[src/rtl/sersub_pkg.sv]
// ---------------------------------------------------------------------------
// sersub_pkg
// Shared types and helpers for the serial subtractor slice.
//   sersub_state_t : controller states (IDLE, RUN, DONE)
//   cnt_width()    : step-counter width, $clog2(steps) with a floor of 1
// ---------------------------------------------------------------------------
package sersub_pkg;

  typedef enum logic [1:0] {
    IDLE = 2'd0,
    RUN  = 2'd1,
    DONE = 2'd2
  } sersub_state_t;

  // A single-step operation still needs a 1-bit counter to exist.
  function automatic int cnt_width(input int steps);
    return (steps > 1) ? $clog2(steps) : 1;
  endfunction

endpackage

[src/rtl/fs_cell.sv]
// ---------------------------------------------------------------------------
// fs_cell
// Single-bit combinational full-subtract cell: computes x - y - bi.
//   x  : minuend bit
//   y  : subtrahend bit
//   bi : borrow in
//   d  : difference bit
//   bo : borrow out
// ---------------------------------------------------------------------------
module fs_cell (
  input  logic x,
  input  logic y,
  input  logic bi,
  output logic d,
  output logic bo
);

  assign d  = x ^ y ^ bi;
  assign bo = (~x & y) | (~(x ^ y) & bi);

endmodule

[src/rtl/serial_subtractor.sv]
// ---------------------------------------------------------------------------
// serial_subtractor
// Multi-cycle WIDTH-bit subtractor computing a - b - bin, DIGIT bits per
// cycle, through a registered borrow chain. Valid/ready on both sides.
//
// Parameters:
//   WIDTH : operand/result width (>= 1)
//   DIGIT : bits processed per cycle (must divide WIDTH)
//
// Ports:
//   clk, rst_n          : clock, asynchronous active-low reset
//   in_valid / in_ready : operand handshake (in_ready = state is IDLE)
//   a, b, bin           : minuend, subtrahend, borrow into bit 0
//   out_valid/out_ready : result handshake
//   diff                : (a - b - bin) mod 2^WIDTH
//   borrow              : borrow out of the MSB
//   ovf                 : signed overflow (only with SERSUB_SIGNED_EN)
//
// Optional feature macro: SERSUB_SIGNED_EN adds the ovf port and its logic.
// ---------------------------------------------------------------------------
module serial_subtractor
  import sersub_pkg::*;
#(
  parameter int WIDTH = 8,
  parameter int DIGIT = 1
) (
  input  logic             clk,
  input  logic             rst_n,
  input  logic             in_valid,
  output logic             in_ready,
  input  logic [WIDTH-1:0] a,
  input  logic [WIDTH-1:0] b,
  input  logic             bin,
  output logic             out_valid,
  input  logic             out_ready,
  output logic [WIDTH-1:0] diff,
  output logic             borrow
`ifdef SERSUB_SIGNED_EN
  ,
  output logic             ovf
`endif
);

  localparam int STEPS = WIDTH / DIGIT;
  localparam int CW    = cnt_width(STEPS);

  sersub_state_t   state;
  logic [CW-1:0]   cnt;
  logic [WIDTH-1:0] a_sr;
  logic [WIDTH-1:0] b_sr;
  logic [WIDTH-1:0] diff_r;
  logic            brw;
  logic            out_valid_r;

  // Per-cycle ripple: chain[0] is the registered borrow, chain[DIGIT] the
  // borrow handed to the next step.
  logic [DIGIT:0]   chain;
  logic [DIGIT-1:0] dig;

  assign chain[0] = brw;

  for (genvar g = 0; g < DIGIT; g++) begin : g_cell
    fs_cell u_cell (
      .x  (a_sr[g]),
      .y  (b_sr[g]),
      .bi (chain[g]),
      .d  (dig[g]),
      .bo (chain[g+1])
    );
  end

  logic             last_step;
  logic [WIDTH-1:0] diff_next;

  assign last_step = (cnt == CW'(STEPS - 1));
  // New digit enters at the top so that after STEPS shifts the first digit
  // computed sits at bit 0. Written with shifts so WIDTH == DIGIT needs no
  // empty slice.
  assign diff_next = (diff_r >> DIGIT) | (WIDTH'(dig) << (WIDTH - DIGIT));

`ifdef SERSUB_SIGNED_EN
  logic ovf_r;
  logic ovf_next;
  // On the final step the top cell sees the operand MSBs; overflow is a sign
  // mismatch between the operands with the result sign differing from a's.
  assign ovf_next = (a_sr[DIGIT-1] != b_sr[DIGIT-1]) &&
                    (dig[DIGIT-1]  != a_sr[DIGIT-1]);
  assign ovf      = ovf_r;
`endif

  assign in_ready  = (state == IDLE);
  assign out_valid = out_valid_r;
  assign diff      = diff_r;
  assign borrow    = brw;

  // NOTE: all state is updated with non-blocking assignments so every
  // register samples pre-edge values regardless of statement order.
  always_ff @(posedge clk or negedge rst_n) begin
    if (!rst_n) begin
      state       <= IDLE;
      cnt         <= '0;
      a_sr        <= '0;
      b_sr        <= '0;
      diff_r      <= '0;
      brw         <= 1'b0;
      out_valid_r <= 1'b0;
`ifdef SERSUB_SIGNED_EN
      ovf_r       <= 1'b0;
`endif
    end else begin
      case (state)
        IDLE: begin
          if (in_valid) begin
            a_sr  <= a;
            b_sr  <= b;
            brw   <= bin;
            cnt   <= '0;
            state <= RUN;
          end
        end
        RUN: begin
          a_sr   <= a_sr >> DIGIT;
          b_sr   <= b_sr >> DIGIT;
          diff_r <= diff_next;
          brw    <= chain[DIGIT];
          cnt    <= cnt + CW'(1);
          if (last_step) begin
            state       <= DONE;
            out_valid_r <= 1'b1;
`ifdef SERSUB_SIGNED_EN
            ovf_r       <= ovf_next;
`endif
          end
        end
        DONE: begin
          if (out_ready) begin
            state       <= IDLE;
            out_valid_r <= 1'b0;
          end
        end
        default: state <= IDLE;
      endcase
    end
  end

endmodule

[config.mk]
export PLATFORM = asap7
export DESIGN_NAME = serial_subtractor
export DESIGN_NICKNAME = d
export VERILOG_FILES = /design/src/rtl/sersub_pkg.sv /design/src/rtl/fs_cell.sv /design/src/rtl/serial_subtractor.sv
export SDC_FILE = /design/constraint.sdc
export NUM_CORES = 1
export LEC_CHECK = 0
export ABC_AREA = 1
export ABC_CLOCK_PERIOD_IN_PS = 170
export BUFFER_PORTS_ARGS = -buffer_cell BUFx4_ASAP7_75t_R
export CORE_UTILIZATION = 57
export CORNER = BC
export DETAILED_ROUTE_END_ITERATION = 16
export PLACE_DENSITY = 0.81
export SYNTH_ARGS = -nofsm -noshare
export SYNTH_HDL_FRONTEND = slang
export SYNTH_SLANG_ARGS = --single-unit
[constraint.sdc]
# times in ps, capacitances in fF
create_clock -name clk -period 170 [get_ports clk]
set_input_delay 34 -clock clk [delete_from_list [all_inputs] [get_ports clk]]
set_output_delay 34 -clock clk [all_outputs]
set_load 5 [all_outputs]
Word level (Yosys, flattened, before mapping)
Index checks and enable logic that the tools add are counted.

word-level totals
  logic and storage cells = 43
  register bits after elaboration = 31
  output and inout bits = 11

cells by class
  reductions and logical operators = 6
  multiplexer cells = 15
  equality and inequality tests = 6
  bitwise gates (word level) = 8
  add/subtract/negate cells = 1

operators with widths
  operator             number
  $pmux 8 s2           2
  $mux 8               2
  $or 7x8->8           1
  $mux 2               3
  $ne 2x2->1 const B   3
  $pmux 2 s3           1
  $pmux 3 s2           1
  $reduce_and 3->1     2
  $pmux 1 s2           2
  $reduce_bool 2->1    2
  $add 3x1->3 const B  1
  $eq 3x3->1 const B   1
  $mux 1               3
  $mux 3               1
  $and 1x1->1          2
  $eq 2x1->1 const B   1
  $eq 2x2->1 const B   1
  $logic_not 2->1      1
  $not 1->1            2
  $reduce_and 2->1     1
  $xor 1x1->1          2
  $or 1x1->1           1

Longest topological paths before layout
Gate-level depths: netlist of run 1.

  depth in word-level cells = 5
  depth in mapped cells = 6
  depth with buffers taken out = 5

Cells and area by module
A second synthesis of run 1 with hierarchy kept.

second synthesis, totals
  cell total of the unflattened synthesis = 192
  area total of the unflattened synthesis = 27.731 µm²

modules (own cells, without submodules)
  module             instances  cells an instance  area each (µm²)
  serial_subtractor  1          189                27.381
  fs_cell            1          3                  0.350

Worst setup path before layout of run 1
OpenSTA, ideal clock, no wires.

  kind = register -> register
  start = register state[1]
  end = register a_sr[6]
  data arrival time = 139.7 ps
  data required time = 155.2 ps
  cell stages (with the launch flop) = 7
  library setup time = 14.8 ps
  period minus slack after synthesis = 154.4 ps
  path buffers = 2
  slack = 15.6 ps
  path through = DFFASRHQNx1 BUFx12f INVx8 AOI21x1 BUFx6f OR2x2 NAND2x2

on the way
  cells in the longest elaborated chain, start to end = 3
  elaborated cells on any way between the ends = 6
  classes of those cells = 2 x eq/ne; 1 x mux; 3 x reduce/logical

ends and longest elaborated chain
  element                                                    RTL line                  RTL
  from (decl)                                                serial_subtractor.sv:47   sersub_state_t state;
  from (signal assigned)                                     serial_subtractor.sv:100  state <= IDLE;
  from (signal assigned)                                     serial_subtractor.sv:118  state <= RUN;
  from (signal assigned)                                     serial_subtractor.sv:128  state <= DONE;
  $eq 2x1->1 or $logic_not 2->1 (tied branches)              serial_subtractor.sv:111  case (state)
  $reduce_bool 2->1 (no line) or $ne 2x2->1 (tied branches)  -
  $reduce_and 2->1 (no line)                                 -
  to (signal assigned)                                       serial_subtractor.sv:122  a_sr <= a_sr >> DIGIT;
  to (decl)                                                  serial_subtractor.sv:49   logic [WIDTH-1:0] a_sr;

Several ways; a longest one is shown, not always the timed one.
A chain may end at the register's enable or synchronous reset.

Worst setup path in the final report of run 1
  start = register state[1]
  end = output in_ready

on the way
  cells in the longest elaborated chain, start to end = 1

ends and longest elaborated chain
  element          RTL line                 RTL
  $logic_not 2->1  serial_subtractor.sv:91  assign in_ready = (state == IDLE);
  to (decl)        serial_subtractor.sv:30  output logic in_ready,

No other way between the ends.

==> results of run 1 <==
[cells in the final DEF, fill, tap and decap left out]
cell and count:
AND2x2 1, INVx3 1, OA21x2 1, NOR3x1 16
DFFASRHQNx1 31, BUFx6f 4, NAND2x2 13, BUFx4 30
XNOR2x2 1, FAx1 1, INVx1 30, INVx4 1
NAND2x1 11, OAI22x1 3, BUFx2 6, INVx8 1
AND2x4 1, NOR2x1 9, AO21x1 8, OAI21x1 19
AOI21x1 17, BUFx12 1, OR2x2 14, BUFx3 11
TIEHIx1 31, AND3x1 1
[cell type report]
type / count / area (um^2)
Inverter: 32 / 1.531
Multi-Input combinational cell: 116 / 13.56
Clock buffer: 7 / 0.6707
Clock inverter: 1 / 0.08748
Timing Repair Buffer: 45 / 4.607
Fill cell: 238 / 12.00
Tie cell: 31 / 1.356
Sequential cell: 31 / 11.75
Tap cell: 50 / 1.458
[critical path, cell delays in order, from the launching register on]
cell and delay [ps]:
DFFASRHQNx1 49, BUFx6f 17, AND2x4 14, BUFx6f 13
[power by group through the flow]
stage | Sequential, uW | Combinational [uW] | Clock (uW)
after CTS | 536 | 1040 | 194
after global placement | 551 | 992 | 0
final | 536 | 1040 | 191
after floorplan | 536 | 863 | 0
after global routing | 542 | 1090 | 201
after detailed placement | 554 | 1000 | 0
[worst max-delay path by stage]
| stage | to | slack, ps | cells past startpoint |
|---|---|---|---|
| 2_1_floorplan | a_sr[6] | 16 | 6 |
| 3_3_place_gp | cnt[0] | 6 | 4 |
| 3_5_place_dp | cnt[0] | 3 | 4 |
| 6_report | in_ready | 3 | 3 |
| 5_1_grt | in_ready | -0.8 | 3 |
| 4_1_cts | in_ready | 3 | 3 |
[flip-flops by register name, summed over array words and instances (netlist names)]
| register | flops |
|---|---|
| a_sr | 8 |
| b_sr | 8 |
| borrow | 1 |
| cnt | 3 |
| diff | 8 |
| out_valid | 1 |
| state | 2 |
[repair_timing]
action	in CTS	in global routing
setup buffers	3	1
endpoints found under the setup margin	1	1
gates resized for setup	3	0
pin swaps	0	0
cloned	0	0
[metal layers]
metal | GRT usage [%] | wire [um]
M7 | 0 | 0
M5 | 3.053 | 19
M4 | 3.177 | 42
M6 | 0 | 0
M3 | 15.73 | 224
M2 | 15.60 | 159
[logic make-up (layout without fill, tap and decap cells)]
kind of cell	count (synthesis)	in the layout	share of synthesized area (%)
fa+ha+maj	1	1	0.7292
buf+inv	42	85	9.635
simple gates	66	66	27.50
other cells	1	31	0.1563
xor+xnor	1	1	0.5729
compound gates	48	48	19.43
flops	31	31	41.98
[through the flow]
stage / area, um^2 / cells / setup TNS, ps / utilization (%) / hold WS [ps]
2_1_floorplan: 29.31 / 220 / 0 / - / 17.10
3_3_place_gp: 33.75 / 301 / 0 / 71.78 / 39.88
3_5_place_dp: 33.75 / 301 / 0 / 71.78 / 39.64
4_1_cts: 34.93 / 312 / 0 / 74.29 / 1.994
5_1_grt: 35.02 / 313 / -0.8112 / 74.48 / 0.1226
6_report: 35.02 / 313 / 0 / 74.48 / 0.2909
==> flow_metrics.tcl, run 1 <==
set metrics [dict create \
    power.density_nw_per_um2 50440 \
    yosysTopAreaCell "DFFASRHQNx1" \
    pwr-share-clk_pct 10.8 \
    hold_buffers 0 \
    io_pins 32 \
    finClkSkew_ps 3.919 \
    syn-cell-area_um2 27.99 \
    grt_max_degree 32 \
    htree_levels 2 \
    cp.required_ps 136 \
    cts_buffers 5 \
    core_um2 47.02 \
    nNetsFinal 284 \
    reg2regPathDepth 6 \
    grt_usage_pct 7.674 \
    yosys_warnings 1 \
    cap_violations 0 \
    die_width_um 9.007 \
    rows 25 \
    reg2reg_to "a_sr[6]" \
    max_freq_mhz 5998 \
    r2r-start "state[1]" \
    cp_max_fo 2 \
    synth_ff_type "DFFASRHQNx1" \
    drive_gt1_share_pct 32.70 \
    wl_um 446 \
    grt_pass1_vias 1821 \
    postRouteAntennaNets 0 \
    yosys-top-cells-area "DFFASRHQNx1 (42%), NOR3x1 (9.2%), OAI21x1 (7.9%)" \
    seq_power_share_pct 30.3 \
    vias 1800 \
    irDropWorstVdd_mv 10.24 \
    p_sw_share_pct 45.23 \
    clockBufferDepth 2 \
    n_antenna_cell 0 \
    hold_path.class "input port to asynchronous set/reset pin" \
    initial_core_util_pct 59.54 \
    async_flop_share_pct 100.0 \
    cts_root_buf "BUFx2" \
    leakage_uw 0.01762 \
    first_pass_iters 2 \
    clk_pin_slew_ps 24 \
    ff2ff_setup_slack_ps 6 \
    port_buffers 31 \
    vias_per_cell 5.751 \
    start_kind "register" \
    final_max_slew_viol_count 0 \
    crit_start "state[1]" \
    cp.arrival_ps 133 \
    status "finished, final reports clean" \
    combPwrFrac_pct 58.9 \
    clk_latency_ps 39 \
    final-hold-violation-count 0 \
    die-area_um2 81.13 \
    synth_top_area_share_pct 41.98 \
    drc_errors 0 \
    drt_iter0_drc 12 \
    routedWlPerCell_um 1.425 \
    min_period_over_period_pct 98.07 \
    rsz0062_at_grt "yes" \
    ys_top_cells_by_count "DFFASRHQNx1 (31), INVx1 (30), OAI21x1 (19)" \
    fin_ws_ps 3.287 \
    post-place-ws_ps 3.361 \
    synthMostInstantiatedCell "DFFASRHQNx1" \
    die_y_um 9.007 \
    overflow 0 \
    cts_tree "done" \
    ys_seq_elements 31 \
    period_needed_ps 166.7 \
    cp-end-kind "primary output" \
    cts.sinks 31 \
    dp_hpwl_um 336.8 \
    syn_inst 190 \
    p_int_uw 967.5 \
    slew_headroom_pct 80.40 \
    yosys.cell_types.count 24 \
    worstMarginPinSlew_ps 62.72 \
    crit_type "register to primary output" \
    power.total_uw 1767 \
    syn_area_per_cell_um2 0.1473 \
    seq_area_frac_synth_pct 41.98 \
    syn_to_final_growth_pct 25.10 \
    setup_viol 0 \
    grt_pass1_wl_um 773 \
    p_sw_uw 799.0 \
    gp_congestion 0.5240 \
]
No activity file was read; power rests on OpenSTA's default activity.
==> run 2: changes to the inputs <==
==> constraint.sdc (replaced) <==
# times in ps, capacitances in fF
create_clock -name clk -period 170 [get_ports clk]
set_input_delay 8.5 -clock clk [delete_from_list [all_inputs] [get_ports clk]]
set_output_delay 8.5 -clock clk [all_outputs]
set_load 5 [all_outputs]
==> run 2 against run 1 <==
  * Design area up 6.2%
  * Critical path depth up 3
  * Sequential share of layout area down 2.0 points
  * Cell count up 8.3%
  * Clock skew down 0.91 ps
  * Routed wire length up 7.8%
  * Via count up 7.3%
  * Combinational power up 4%
  * Utilization up 4.7 points
  * Highest routed layer unchanged
  * Register-to-register slack worse by 2 ps
  * Clock-buffer cell count unchanged
  * Flip-flop and latch count unchanged
==> flow_metrics.tcl, run 2 (same netlist as run 1, synthesis figures left out) <==
set metrics [dict create \
    dp_cells 300 \
    cts_buffers 5 \
    layoutNonFillerInstCount 339 \
    cp_max_fo 19 \
    first_pass_iters 2 \
    grt_max_degree 32 \
    clk_pin_slew_ps 22 \
    die-area_um2 81.13 \
    final_util_pct 79.13 \
    drive_gt1_share_pct 38.75 \
    initial_core_util_pct 59.54 \
    grt_usage_pct 8.031 \
    max_freq_mhz 6026 \
    post-place-ws_ps 9.520 \
    clockBufferDepth 2 \
    n_antenna_cell 0 \
    status "finished, final reports clean" \
    irDropWorstVdd_mv 9.652 \
    tns_ps 0 \
    cp.arrival_ps 190 \
    pwr-share-clk_pct 10.9 \
    power.density_nw_per_um2 48710 \
    seq_power_share_pct 29.5 \
    rows 25 \
    cts_tree "done" \
    cts_root_buf "BUFx2" \
    setup_viol 0 \
    p_sw_share_pct 44.19 \
    io_pins 32 \
    grt_pass1_vias 1844 \
    cpMaxStageDelayCell "DFFASRHQNx1" \
    gp_congestion 0.5254 \
    min_period_over_period_pct 97.62 \
    vias 1932 \
    port_buffers 31 \
    drc_errors 0 \
    wl_um 481 \
    dp_hpwl_um 329.3 \
    hold_path.class "input port to register" \
    finClkSkew_ps 3.006 \
    final-seq-area_um2 11.75 \
    syn_to_final_growth_pct 32.91 \
    crit_family "buffers and inverters" \
    period_needed_ps 166.0 \
    final_max_slew_viol_count 0 \
    vias_per_cell 5.699 \
    die_y_um 9.007 \
    fin_ws_ps 4.046 \
    combPwrFrac_pct 59.6 \
    cp.required_ps 194 \
    overflow 0 \
    start_kind "register" \
    mostFrequentLayoutCells "DFFASRHQNx1 (31), TIEHIx1 (31), BUFx4 (31), INVx1 (30), BUFx2 (23)" \
    p_sw_uw 800.9 \
    critPathMaxStageDelay_ps 49 \
    slew_headroom_pct 66.95 \
    drt_iter0_drc 24 \
    htree_levels 2 \
    grt_pass1_wl_um 809 \
    multi_input_area_um2 13.56 \
    fillCellCount 229 \
    routedWlPerCell_um 1.419 \
    rsz0062_at_grt "no" \
    cap_violations 0 \
    nNetsFinal 311 \
    die_width_um 9.007 \
    p_int_uw 1012 \
    crit_type "register to register" \
    clk_latency_ps 37 \
    postRouteAntennaNets 0 \
    path_buf_inv 3 \
    final-hold-violation-count 0 \
    core_um2 47.02 \
    cts.sinks 31 \
    cp-end-kind "register" \
    crit_chain "BUFx3 > INVx8 > AOI21x1 > BUFx6f > OR2x2 > NAND2x2" \
    worstMarginPinSlew_ps 105.8 \
    leakage_uw 0.01996 \
]
## run 2: power by group through the flow
stage	clock network, uW	registers (uW)	logic, uW
detailed placement	0	551	1010
CTS	199	534	1040
floorplan	0	536	863
global route	207	541	1130
global placement	0	550	1010
finish	197	535	1080
## run 2: final cells by class
| class | instances | share of cell area (%) |
|---|---|---|
| Inverter | 32 | 4.114 |
| Clock buffer | 7 | 2.077 |
| Multi-Input combinational cell | 116 | 36.44 |
| Tie cell | 31 | 3.644 |
| Tap cell | 50 | 3.918 |
| Timing Repair Buffer | 72 | 18.22 |
| Sequential cell | 31 | 31.58 |
## run 2: final timing paths
kind / startpoint / endpoint / slack, ps / cells after the start
worst max-delay path: state[1] / a_sr[1] / 4 / 6
worst min-delay path: a[5] / a_sr[5] / 0.9 / 5
worst max register to register: state[1] / a_sr[1] / 4 / 6
worst min register to register: out_valid / out_valid / 40 / 1
max in group asynchronous: rst_n / b_sr[3] / 132 / 3
min in group asynchronous: rst_n / diff[7] / 10 / 3
## run 2: worst min-delay path, cell delays in order
cell and delay [ps]:
BUFx4 15, INVx1 6, AOI21x1 6, OAI21x1 9, NAND2x2 5
## run 2: timing repair
item                                   in CTS  in global routing
gates resized for setup                     0                  2
setup buffers                               2                 12
setup endpoints to repair                   1                  1
hold buffers                               16                  2
endpoints found under the hold margin      43                  2
## run 2: per-layer routing
| metal | track usage, % | up-vias | part of all wire, % | routed length [um] |
|---|---|---|---|---|
| M1 | - | 758 | - | - |
| M2 | 17.76 | 1059 | 36 | 174 |
| M3 | 15.17 | 89 | 49 | 237 |
| M4 | 3.177 | 26 | 8.9 | 43 |
| M5 | 3.544 | 0 | 5.2 | 25 |
| M6 | 0 | 0 | 0 | 0 |
| M7 | 0 | - | 0 | 0 |
## run 2: metrics by stage
step | hold slack (ps) | cell area (um^2) | power (uW)
global placement | 20.20 | 33.78 | 1556
detailed placement | 19.98 | 33.78 | 1563
finish | 0.8666 | 37.21 | 1813
CTS | 0.04226 | 35.90 | 1775
global route | 0.08235 | 37.21 | 1877
floorplan | -8.404 | 29.31 | 1398
